===== config.mk =====
export PLATFORM = asap7
export DESIGN_NAME = uart_receiver
export DESIGN_NICKNAME = d
export VERILOG_FILES = /design/src/rtl/uart_receiver.sv
export SDC_FILE = /design/constraint.sdc
export NUM_CORES = 1
export LEC_CHECK = 0
export BUFFER_PORTS_ARGS = -buffer_cell BUFx2_ASAP7_75t_R
export CAP_MARGIN = 20
export CORE_UTILIZATION = 45
export CORNER = TC
export CTS_CLUSTER_DIAMETER = 40
export CTS_CLUSTER_SIZE = 8
export DETAILED_ROUTE_END_ITERATION = 10
export PLACE_DENSITY_LB_ADDON = 0.12
export SLEW_MARGIN = 5
export SYNTH_ARGS = -nofsm -noshare
export SYNTH_HDL_FRONTEND = slang
export SYNTH_SLANG_ARGS = --single-unit

===== constraint.sdc =====
# times in ps, capacitances in fF
create_clock -name pclk -period 370 [get_ports pclk]
set_input_delay 74 -clock pclk [delete_from_list [all_inputs] [get_ports pclk]]
set_output_delay 74 -clock pclk [all_outputs]
set_load 2 [all_outputs]

===== src/rtl/uart_receiver.sv =====
// UART receiver: 16x oversampled serial input, 8 data bits,
// optional even parity, one stop bit, RX FIFO write interface.
module uart_receiver (
    input  logic       pclk,
    input  logic       prst_n,
    input  logic       brg_rx_sample,
    input  logic       apb_d9,
    input  logic       apb_af,
    input  logic       apb_rx_en,
    input  logic       rx_rxff_full,
    input  logic       uart_rx,
    output logic       rx_rxff_wr,
    output logic [7:0] rx_data,
    output logic       rx_parity_err,
    output logic       rx_frame_err,
    output logic       rx_overrun,
    output logic       uart_rts,
    output logic       rx_busy
);

    typedef enum logic [2:0] {
        S_IDLE,
        S_START,
        S_DATA,
        S_PARITY,
        S_STOP
    } state_t;

    state_t     r_state;
    state_t     w_state_n;
    logic [3:0] r_tcnt;
    logic [3:0] w_tcnt_n;
    logic [2:0] r_bidx;
    logic [2:0] w_bidx_n;
    logic [7:0] r_shreg;
    logic [7:0] w_shreg_n;
    logic       r_d9;
    logic       w_d9_n;
    logic       r_perr;
    logic       w_perr_n;
    logic       r_ferr;
    logic       w_ferr_n;
    logic       r_done;
    logic       w_done_n;
    logic       r_rx_m;
    logic       r_rx_s;

    // Two-flop synchronizer for the asynchronous serial line
    always_ff @(posedge pclk or negedge prst_n) begin
        if (!prst_n) begin
            r_rx_m <= 1'b1;
            r_rx_s <= 1'b1;
        end else begin
            r_rx_m <= uart_rx;
            r_rx_s <= r_rx_m;
        end
    end

    // Receiver state, counters and shift register
    always_ff @(posedge pclk or negedge prst_n) begin
        if (!prst_n) begin
            r_state <= S_IDLE;
            r_tcnt  <= 4'd0;
            r_bidx  <= 3'd0;
            r_shreg <= 8'h00;
            r_d9    <= 1'b0;
            r_perr  <= 1'b0;
            r_ferr  <= 1'b0;
            r_done  <= 1'b0;
        end else begin
            r_state <= w_state_n;
            r_tcnt  <= w_tcnt_n;
            r_bidx  <= w_bidx_n;
            r_shreg <= w_shreg_n;
            r_d9    <= w_d9_n;
            r_perr  <= w_perr_n;
            r_ferr  <= w_ferr_n;
            r_done  <= w_done_n;
        end
    end

    // Next-state logic; everything advances on sample ticks only
    always_comb begin
        w_state_n = r_state;
        w_tcnt_n  = r_tcnt;
        w_bidx_n  = r_bidx;
        w_shreg_n = r_shreg;
        w_d9_n    = r_d9;
        w_perr_n  = r_perr;
        w_ferr_n  = r_ferr;
        w_done_n  = 1'b0;
        if (!apb_rx_en) begin
            w_state_n = S_IDLE;
            w_tcnt_n  = 4'd0;
            w_bidx_n  = 3'd0;
            w_perr_n  = 1'b0;
        end else if (brg_rx_sample) begin
            unique case (r_state)
                S_IDLE: begin
                    if (!r_rx_s) begin
                        w_state_n = S_START;
                        w_tcnt_n  = 4'd0;
                    end
                end
                S_START: begin
                    w_tcnt_n = r_tcnt + 4'd1;
                    if (r_tcnt == 4'd7) begin
                        w_tcnt_n = 4'd0;
                        if (!r_rx_s) begin
                            w_state_n = S_DATA;
                            w_bidx_n  = 3'd0;
                            w_d9_n    = apb_d9;
                            w_perr_n  = 1'b0;
                        end else begin
                            w_state_n = S_IDLE;
                        end
                    end
                end
                S_DATA: begin
                    w_tcnt_n = r_tcnt + 4'd1;
                    if (r_tcnt == 4'd15) begin
                        w_shreg_n = {r_rx_s, r_shreg[7:1]};
                        w_bidx_n  = r_bidx + 3'd1;
                        if (r_bidx == 3'd7) begin
                            w_state_n = r_d9 ? S_PARITY : S_STOP;
                        end
                    end
                end
                S_PARITY: begin
                    w_tcnt_n = r_tcnt + 4'd1;
                    if (r_tcnt == 4'd15) begin
                        w_perr_n  = r_rx_s ^ (^r_shreg);
                        w_state_n = S_STOP;
                    end
                end
                S_STOP: begin
                    w_tcnt_n = r_tcnt + 4'd1;
                    if (r_tcnt == 4'd15) begin
                        w_ferr_n  = ~r_rx_s;
                        w_done_n  = 1'b1;
                        w_state_n = S_IDLE;
                    end
                end
                default: w_state_n = S_IDLE;
            endcase
        end
    end

    // Deliver the completed byte one cycle after the stop sample
    always_ff @(posedge pclk or negedge prst_n) begin
        if (!prst_n) begin
            rx_rxff_wr    <= 1'b0;
            rx_overrun    <= 1'b0;
            rx_data       <= 8'h00;
            rx_parity_err <= 1'b0;
            rx_frame_err  <= 1'b0;
        end else begin
            rx_rxff_wr <= 1'b0;
            rx_overrun <= 1'b0;
            if (r_done && apb_rx_en) begin
                if (!rx_rxff_full) begin
                    rx_rxff_wr    <= 1'b1;
                    rx_data       <= r_shreg;
                    rx_parity_err <= r_perr & r_d9;
                    rx_frame_err  <= r_ferr;
                end else begin
                    rx_overrun <= 1'b1;
                end
            end
        end
    end

    assign uart_rts = apb_af & rx_rxff_full;
    assign rx_busy  = (r_state != S_IDLE);

endmodule


==> impl_metrics.py, run 1 <==
metrics = {
    "clock_tree": {
        "root_buffer": "BUFx2",
        "cts_resized": 0,
        "clock_latency_ps": 54,
        "clock-sinks": 36,
        "clk_pin_slew_ps": 37,
        "cts_buffers": 5,
        "hold_buffers": 0,
        "cts_setup_buffers": 0,
        "cts_tree": "built",
        "cts.path.max_buffers": 2,
        "htreeDepth": 2,
    },
    "sta": {
        "tightest_slew_ps": 105,
        "period_share": 0.862,
        "hold_viol_final": 0,
        "fin_skew_ps": 5.16,
        "fin_hold_ws_ps": 15.0,
        "timing.setup.tns_ps": 0,
        "rsz0062_at_grt": "false",
        "max_freq_mhz": 3140,
        "period_minus_slack_ps": 319,
        "slew_violations": 0,
        "setup_viol": 0,
        "max_slew_margin": 0.673,
        "setup_slack_ps": 51.2,
    },
    "grt": {
        "grt_pass1_vias": 1807,
        "grt_first_pass_wirelength_um": 816,
        "grt_overflow": 0,
        "grt_usage": 0.0631,
        "grt_max_degree": 23,
    },
    "placed_design": {
        "place_ws_ps": 69.8,
        "gp_congestion": 0.538,
        "portBuffers": 21,
        "placed_cells": 310,
        "dp_hpwl_um": 356,
    },
    "setup_path": {
        "r2r_cells": 6,
        "critPathCaptureType": "primary output",
        "crit_type": "flop to primary output",
        "reg2reg_to": "r_shreg[4]",
        "critical_path.max_fanout": 8,
        "startpoint_type": "flop",
        "required_ps": 296,
        "critPathArrivalTime_ps": 245,
        "crit_chain": "BUFx3 > NAND3x1 > BUFx2",
        "cpMaxStageDelayCell": "DFFASRHQNx1",
        "critPathMaxStageDelay_ps": 89,
        "r2r-start": "r_state[2]",
        "r2r_slack_ps": 63,
    },
    "final_layout": {
        "nets": 267,
        "n_antenna_cell": 0,
        "syn_to_final_growth_pct": 18.4,
        "instances_no_fill": 318,
        "drive_above_1_share": 0.323,
    },
    "hold_path": {
        "hold_path_startpoint": "uart_rx",
        "hold_end": "r_rx_m",
        "holdPathStages": 1,
        "holdCritPathClass": "input pin to flop",
    },
    "power_and_ir_drop": {
        "seqPwrFrac": 0.366,
        "max-vdd-ir-drop_mv": 1.70,
        "comb_power_share": 0.314,
        "clkPwrFrac": 0.320,
        "switching_power_mw": 0.0914,
        "internal_power_mw": 0.157,
        "power_leakage_nw": 24.7,
        "powerDensity_nw_per_um2": 7280,
        "swShare": 0.368,
    },
    "logic_synthesis": {
        "synth_area_leader_cell": "DFFASRHQNx1",
        "synth_top_flop_cell": "DFFASRHQNx1",
        "ys_seq_elements": 36,
        "avgSynthCellArea_um2": 0.146,
        "synth_area_leaders": "DFFASRHQNx1 47%, OA21x2 8.9%, INVx1 4.6%",
        "synthTopCellsByCount": "36 x DFFASRHQNx1, 30 x INVx1, 25 x OA21x2",
        "netlist_instances": 198,
        "synth.most_common_cell": "DFFASRHQNx1",
        "yosys_warnings": 1,
        "async_flop_share": 1.00,
        "syn_area_um2": 28.8,
        "synthDistinctLibCells": 31,
        "ys_seq_area_frac": 0.473,
        "synth_top_area_share": 0.473,
    },
    "floorplanning": {
        "die_y_um": 10.0,
        "core-area_um2": 62.2,
        "die_w_um": 10.0,
        "ioPinCount": 22,
        "initial_utilization": 0.464,
        "row_count": 29,
        "dieArea_um2": 100,
    },
    "flow_run": {
        "drv_cap": 0,
    },
    "route": {
        "num_vias": 1938,
        "ant_nets": 0,
        "via_per_inst": 6.09,
        "drt_pre_antenna_iters": 3,
        "drc": 0,
        "drt_iter0_markers": 57,
        "routedWlPerCell_um": 1.52,
        "wl_um": 484,
    },
    "status": {
        "status": "completed",
    },
}
==> power groups by stage <==
stage	sequential [mW]	combinational, mW	clock, mW
after floorplan	0.0926	0.0652	0
after global placement	0.0938	0.0773	0
after detailed placement	0.0939	0.0775	0
after CTS	0.0909	0.0777	0.0806
after global routing	0.0912	0.0817	0.0844
final	0.0909	0.0779	0.0795
==> through the flow <==
step,util,area (um^2),power [mW]
6_report,0.549,34.1,0.248
5_1_grt,0.549,34.1,0.257
4_1_cts,0.549,34.1,0.249
3_5_place_dp,0.535,33.2,0.171
3_3_place_gp,0.535,33.2,0.171
2_1_floorplan,-,30.4,0.158
==> worst max-delay path by stage <==
stage | startpoint | endpoint | slack (ps) | cells past startpoint
floorplan | r_state[2] | r_bidx[1] | 88 | 7
global placement | r_state[2] | r_bidx[1] | 75 | 5
detailed placement | apb_rx_en | r_shreg[1] | 70 | 6
CTS | r_state[2] | rx_busy | 51 | 3
global route | r_state[2] | rx_busy | 43 | 3
finish | r_state[2] | rx_busy | 51 | 3
==> cell usage in the layout (no fill, tap or decap), types with 2 or more instances in the layout <==
cell / n
OA211x2: 5
AND3x1: 8
TIEHIx1: 36
OAI21x1: 4
OR2x2: 2
OA21x2: 25
NAND2x1: 11
BUFx3: 7
OR4x1: 6
XNOR2x2: 7
AO21x1: 10
BUFx10: 2
AND4x1: 4
AND2x2: 4
AOI21x1: 10
DFFASRHQNx1: 36
OR5x1: 2
BUFx2: 26
OR3x1: 9
NOR2x1: 6
INVx1: 30
==> sequential cells by signal (all words and copies together) (netlist names) <==
name,cells
r_shreg,8
rx_data,8
r_tcnt,4
r_bidx,3
r_state,3
r_d9,1
r_done,1
r_ferr,1
r_perr,1
r_rx_m,1
r_rx_s,1
rx_frame_err,1
rx_overrun,1
rx_parity_err,1
rx_rxff_wr,1
==> metal layers <==
layer / routed length [um] / vias up / part of all wire / GRT usage
M1: - / 754 / - / -
M2: 187 / 1074 / 0.39 / 0.145
M3: 241 / 97 / 0.50 / 0.120
M4: 43 / 13 / 0.089 / 0.0238
M5: 12 / 0 / 0.025 / 0.0193
M6: 0 / 0 / 0 / 0
M7: 0 / - / 0 / 0
==> critical path, delay by kind of cell (launching register included) <==
family / cells / cell delay, ps
flip-flops: 1 / 89
buffers and inverters: 2 / 70
AND/OR/NAND/NOR: 1 / 31
==> layout make-up <==
| cell class | instances | area (um^2) |
|---|---|---|
| clock buffer | 7 | 0.773 |
| clock inverter | 1 | 0.102 |
| fill | 348 | 28.0 |
| inverter | 31 | 1.46 |
| multi-input combinational | 121 | 12.7 |
| sequential | 36 | 13.6 |
| tap | 58 | 1.69 |
| tie | 36 | 1.57 |
| timing repair buffer | 28 | 2.14 |
==> logic make-up (layout without fill, tap and decap cells) <==
| group | count (synthesis) | in the layout | share of synthesized area |
|---|---|---|---|
| other | 1 | 36 | 0.00152 |
| xor gates and xnor gates | 8 | 8 | 0.0445 |
| and+or+nand+nor | 54 | 54 | 0.176 |
| buffers and inverters | 40 | 67 | 0.0835 |
| AOI/OAI and AO/OA | 59 | 59 | 0.222 |
| DFF | 36 | 36 | 0.473 |
No activity file was read; power rests on OpenSTA's default activity.
==> run 2: changes to the inputs <==
--- a/config.mk
+++ b/config.mk
@@ -5,6 +5,7 @@
 export SDC_FILE = /design/constraint.sdc
 export NUM_CORES = 1
 export LEC_CHECK = 0
+export ABC_AREA = 1
 export BUFFER_PORTS_ARGS = -buffer_cell BUFx2_ASAP7_75t_R
 export CAP_MARGIN = 20
 export CORE_UTILIZATION = 45
==> run 2 against run 1 <==
Net effect: clock power down 0.6%; total power up 17%; synthesized area up 5.5%; clock skew up 0.73 ps; non-clock buffer count down 5; flip-flop and latch count unchanged; routed wire length down 6.0%; global-route usage down 0.41 points; final area up 4.4%; highest routed layer unchanged.
==> impl_metrics.py, run 2 <==
metrics = {
    "status": {
        "status": "completed",
    },
    "grt": {
        "grt_overflow": 0,
        "grt_usage": 0.0591,
        "grt_pass1_vias": 1724,
        "grt_first_pass_wirelength_um": 768,
        "grt_max_degree": 24,
    },
    "clock_tree": {
        "cts_setup_buffers": 0,
        "clock_latency_ps": 54,
        "clk_pin_slew_ps": 38,
        "cts_tree": "built",
        "clock-sinks": 36,
        "cts.path.max_buffers": 2,
        "cts_resized": 0,
        "root_buffer": "BUFx2",
        "cts_buffers": 5,
        "htreeDepth": 2,
        "hold_buffers": 0,
    },
    "route": {
        "drt_pre_antenna_iters": 4,
        "wl_m2_um": 203,
        "drt_iter0_markers": 28,
        "drc": 0,
        "num_vias": 1840,
        "ant_nets": 0,
        "routed-wl-m4_um": 41,
        "via_per_inst": 5.43,
        "routedWlPerCell_um": 1.34,
        "wl_um": 455,
        "routed-wl-m3_um": 197,
    },
    "floorplanning": {
        "row_count": 30,
        "die_w_um": 10.2,
        "core-area_um2": 66.0,
        "dieArea_um2": 104,
        "initial_utilization": 0.460,
        "ioPinCount": 22,
        "die_y_um": 10.2,
    },
    "hold_path": {
        "holdCritPathClass": "input pin to flop",
    },
    "sta": {
        "timing.setup.tns_ps": 0,
        "period_share": 0.848,
        "slew_violations": 0,
        "hold_viol_final": 0,
        "period_minus_slack_ps": 314,
        "tightest_slew_ps": 157,
        "max_slew_margin": 0.509,
        "max_freq_mhz": 3190,
        "setup_viol": 0,
        "rsz0062_at_grt": "false",
        "fin_skew_ps": 5.89,
    },
    "setup_path": {
        "critPathCaptureType": "flop",
        "critical_path.max_fanout": 17,
        "startpoint_type": "flop",
        "required_ps": 406,
        "crit_type": "flop to flop",
        "critPathArrivalTime_ps": 350,
    },
    "final_layout": {
        "n_antenna_cell": 0,
        "layout_commonest_cell": "INVx1",
        "syn_to_final_growth_pct": 17.1,
        "nets": 286,
        "final_cell_mix": "37 x INVx1, 36 x DFFASRHQNx1, 36 x TIEHIx1, 26 x BUFx2, 25 x NOR2x1",
        "instances_no_fill": 339,
        "top_regs": "r_shreg: 8 flops, rx_data: 8 flops, r_tcnt: 4 flops",
        "fill_cells": 366,
        "drive_above_1_share": 0.262,
    },
    "power_and_ir_drop": {
        "seqPwrFrac": 0.354,
        "max-vdd-ir-drop_mv": 2.29,
        "internal_power_mw": 0.171,
        "switching_power_mw": 0.119,
        "powerDensity_nw_per_um2": 8140,
        "comb_power_share": 0.373,
        "swShare": 0.409,
        "clkPwrFrac": 0.272,
        "power_leakage_nw": 25.6,
    },
    "logic_synthesis": {
        "synth_area_leader_cell": "DFFASRHQNx1",
        "synth.most_common_cell": "INVx1",
        "avgSynthCellArea_um2": 0.140,
        "netlist_instances": 218,
        "ys_seq_area_frac": 0.449,
        "async_flop_share": 1.00,
        "synthTopCellsByCount": "37 x INVx1, 36 x DFFASRHQNx1, 25 x NOR2x1",
        "syn_area_um2": 30.4,
        "synth_top_flop_cell": "DFFASRHQNx1",
        "synthDistinctLibCells": 28,
        "yosys_warnings": 1,
        "ys_seq_elements": 36,
        "synth_top_area_share": 0.449,
        "synth_area_leaders": "DFFASRHQNx1 45%, NOR2x1 7.2%, AO21x1 5.8%",
    },
    "placed_design": {
        "gp_congestion": 0.498,
        "dp_hpwl_um": 352,
        "portBuffers": 21,
        "placed_cells": 331,
    },
    "flow_run": {
        "drv_cap": 0,
    },
}
[run 2: power groups by stage]
| stage | logic, mW | clock network, mW | registers (mW) |
|---|---|---|---|
| after floorplan | 0.0930 | 0 | 0.105 |
| after global placement | 0.109 | 0 | 0.106 |
| after detailed placement | 0.109 | 0 | 0.105 |
| after CTS | 0.109 | 0.0807 | 0.103 |
| after global routing | 0.115 | 0.0836 | 0.103 |
| final | 0.108 | 0.0790 | 0.103 |
[run 2: cell type report]
cell class	instances	area, um^2	share of cell area
multi-input cells	134	14.1	0.397
flip-flops and latches	36	13.6	0.383
inverters	42	1.94	0.0544
well taps	60	1.75	0.0491
repair buffers	23	1.71	0.0479
tie cells	36	1.57	0.0442
clock buffers	7	0.773	0.0217
clock inverters	1	0.102	0.00287
[run 2: critical path, stage by stage (launching register included)]
cell and delay [ps]:
DFFASRHQNx1 95, NAND2x1 37, NOR2x1 30, AND3x1 74, NAND2x1 29, OA21x2 25
[run 2: metal layers]
| layer | vias to the layer above | global-route usage | part of all wire |
|---|---|---|---|
| M7 | - | 0 | 0 |
| M6 | 0 | 0 | 0 |
| M5 | 0 | 0.0196 | 0.029 |
| M4 | 14 | 0.0204 | 0.090 |
| M3 | 83 | 0.103 | 0.43 |
| M2 | 989 | 0.149 | 0.45 |
| M1 | 754 | - | - |
[run 2: worst paths after layout]
path	to	cells after the start	startpoint	slack (ps)
setup / recovery	r_shreg[5]	5	r_state[2]	56
hold / removal	r_rx_m	1	uart_rx	16
setup reg to reg	r_shreg[5]	5	r_state[2]	56
hold reg to reg	r_rx_s	1	r_rx_m	41
max in group asynchronous	r_shreg[1]	2	prst_n	261
min in group asynchronous	rx_data[1]	1	prst_n	26
[run 2: logic make-up after synthesis]
family | after synthesis | share of synthesized area
AO/OA/AOI/OAI | 48 | 0.162
XOR/XNOR | 10 | 0.0527
buffers and inverters | 47 | 0.0853
flip-flops | 36 | 0.449
other | 1 | 0.00144
AND/OR/NAND/NOR | 76 | 0.250
[run 2: through the flow]
stage	util	power (mW)	hold slack [ps]	worst slack (ps)	instance area, um^2
after floorplan	-	0.198	46.6	111	31.9
after global placement	0.526	0.215	47.1	67.3	34.7
after detailed placement	0.526	0.214	47.5	66.4	34.7
after CTS	0.539	0.292	13.7	58.4	35.6
after global routing	0.539	0.301	10.7	45.1	35.6
final	0.539	0.290	15.9	56.4	35.6
==> run 3: changes to the inputs <==
==> constraint.sdc (replaced) <==
# times in ps, capacitances in fF
create_clock -name pclk -period 290 [get_ports pclk]
set_input_delay 58 -clock pclk [delete_from_list [all_inputs] [get_ports pclk]]
set_output_delay 58 -clock pclk [all_outputs]
set_load 2 [all_outputs]
==> run 3 against run 2 <==
Net effect: first-iteration DRC count down 11%; core utilization grew 0.49 points; sequential power rose by 27%; clock power rose by 8.9%; sequential share of layout area fell by 0.34 points; final area grew 0.90%; highest routed layer unchanged; combinational power is 30% higher; critical path type is now flop to primary output; register-to-register slack worse by 36 ps; largest cell class unchanged.
==> impl_metrics.py, run 3 (synthesized netlist as in run 2, its figures left out) <==
metrics = {
    "final_layout": {
        "top_regs": "r_shreg: 8 flops, rx_data: 8 flops, r_tcnt: 4 flops",
        "multi_input_area_um2": 14.1,
        "seq_area_um2": 13.6,
        "syn_to_final_growth_pct": 18.2,
        "final_cell_mix": "37 x INVx1, 36 x DFFASRHQNx1, 36 x TIEHIx1, 28 x BUFx2, 25 x NOR2x1",
        "instances_no_fill": 344,
        "layout_commonest_cell": "INVx1",
        "utilization": 0.544,
        "nets": 291,
        "drive_above_1_share": 0.275,
        "n_antenna_cell": 0,
        "fill_cells": 402,
    },
    "setup_path": {
        "r2r_slack_ps": 20,
        "crit_start": "r_state[1]",
        "cp.buffers_inverters": 1,
        "startpoint_type": "flop",
        "critPathMaxStageDelay_ps": 87,
        "crit_chain": "AND2x4 > NAND2x2 > BUFx2",
        "critPathCaptureType": "primary output",
        "cpMaxStageDelayCell": "DFFASRHQNx1",
        "critical-path-top-delay-family": "flip-flops",
        "critical_path.max_fanout": 4,
        "critPathArrivalTime_ps": 218,
        "crit_type": "flop to primary output",
        "r2r-start": "r_state[1]",
        "required_ps": 232,
    },
    "clock_tree": {
        "root_buffer": "BUFx2",
        "clock-sinks": 36,
        "cts.path.max_buffers": 2,
        "cts_tree": "built",
        "cts_setup_buffers": 0,
        "cts_resized": 0,
        "cts_buffers": 5,
        "clk_pin_slew_ps": 34,
        "clock_latency_ps": 53,
        "htreeDepth": 2,
    },
    "sta": {
        "hold_viol_final": 0,
        "timing.setup.tns_ps": 0,
        "fin_skew_ps": 5.21,
        "max_freq_mhz": 3630,
        "slew_violations": 0,
        "setup_slack_ps": 14.5,
        "rsz0062_at_grt": "false",
        "setup_viol": 0,
        "period_share": 0.950,
        "period_minus_slack_ps": 276,
        "tightest_slew_ps": 119,
        "max_slew_margin": 0.630,
    },
    "power_and_ir_drop": {
        "power_leakage_nw": 26.2,
        "finalPower_mw": 0.357,
        "powerDensity_nw_per_um2": 9930,
        "max-vdd-ir-drop_mv": 2.22,
    },
    "floorplanning": {
        "die_w_um": 10.2,
        "die_y_um": 10.2,
        "row_count": 30,
        "initial_utilization": 0.460,
        "dieArea_um2": 104,
        "core-area_um2": 66.0,
        "ioPinCount": 22,
    },
    "route": {
        "routedWlPerCell_um": 1.33,
        "drt_pre_antenna_iters": 3,
        "wl_m2_um": 209,
        "via_per_inst": 5.35,
        "routed-wl-m4_um": 31,
        "num_vias": 1839,
        "wl_um": 457,
        "drt_iter0_markers": 25,
        "drc": 0,
        "ant_nets": 0,
        "routed-wl-m3_um": 201,
    },
    "placed_design": {
        "place_ws_ps": 20.4,
        "placed_cells": 335,
        "gp_congestion": 0.522,
        "portBuffers": 21,
        "dp_hpwl_um": 362,
    },
    "hold_path": {
        "holdCritPathClass": "input pin to async pin",
    },
    "grt": {
        "grt_max_degree": 26,
        "grt_pass1_vias": 1680,
        "grt_first_pass_wirelength_um": 749,
        "grt_usage": 0.0579,
        "grt_overflow": 0,
    },
    "flow_run": {
        "drv_cap": 0,
    },
    "status": {
        "status": "completed",
    },
}
## run 3: timing repair
item	4_1_cts	5_1_grt
endpoints found under the setup margin	0	0
hold buffers	1	0
hold endpoints to repair	1	0
## run 3: through the flow
step           hold slack (ps)  area, um^2
2_1_floorplan             31.3        31.9
5_1_grt                   9.54        35.9
3_5_place_dp              48.2        35.2
6_report                  14.9        35.9
3_3_place_gp              47.7        35.2
4_1_cts                   13.6        35.9
## run 3: worst paths after layout
check	to	depth (start not counted)
setup reg to reg	r_bidx[2]	7
hold / removal	rx_data[3]	1
hold reg to reg	r_rx_s	1
min in group pclk	r_rx_m	2
setup / recovery	rx_busy	3
max in group asynchronous	rx_data[0]	2
## run 3: final cells by class
type / count / share of cell area
repair buffers: 28 / 0.0609
inverters: 42 / 0.0540
clock inverters: 1 / 0.00203
well taps: 60 / 0.0487
flip-flops and latches: 36 / 0.380
clock buffers: 7 / 0.0178
multi-input cells: 134 / 0.393
tie cells: 36 / 0.0438
## run 3: layer usage
metal / up-vias / GRT usage / part of all wire
M2: 1005 / 0.143 / 0.46
M4: 14 / 0.0228 / 0.068
M3: 56 / 0.102 / 0.44
M7: - / 0 / 0
M5: 0 / 0.0175 / 0.031
M1: 764 / - / -
M6: 0 / 0 / 0
## run 3: where the power goes
group | leakage (nW) | switching, mW | internal (mW)
registers | 5.92 | 0.0134 | 0.117
logic | 19.5 | 0.0863 | 0.0539
clock network | 0.793 | 0.0492 | 0.0368
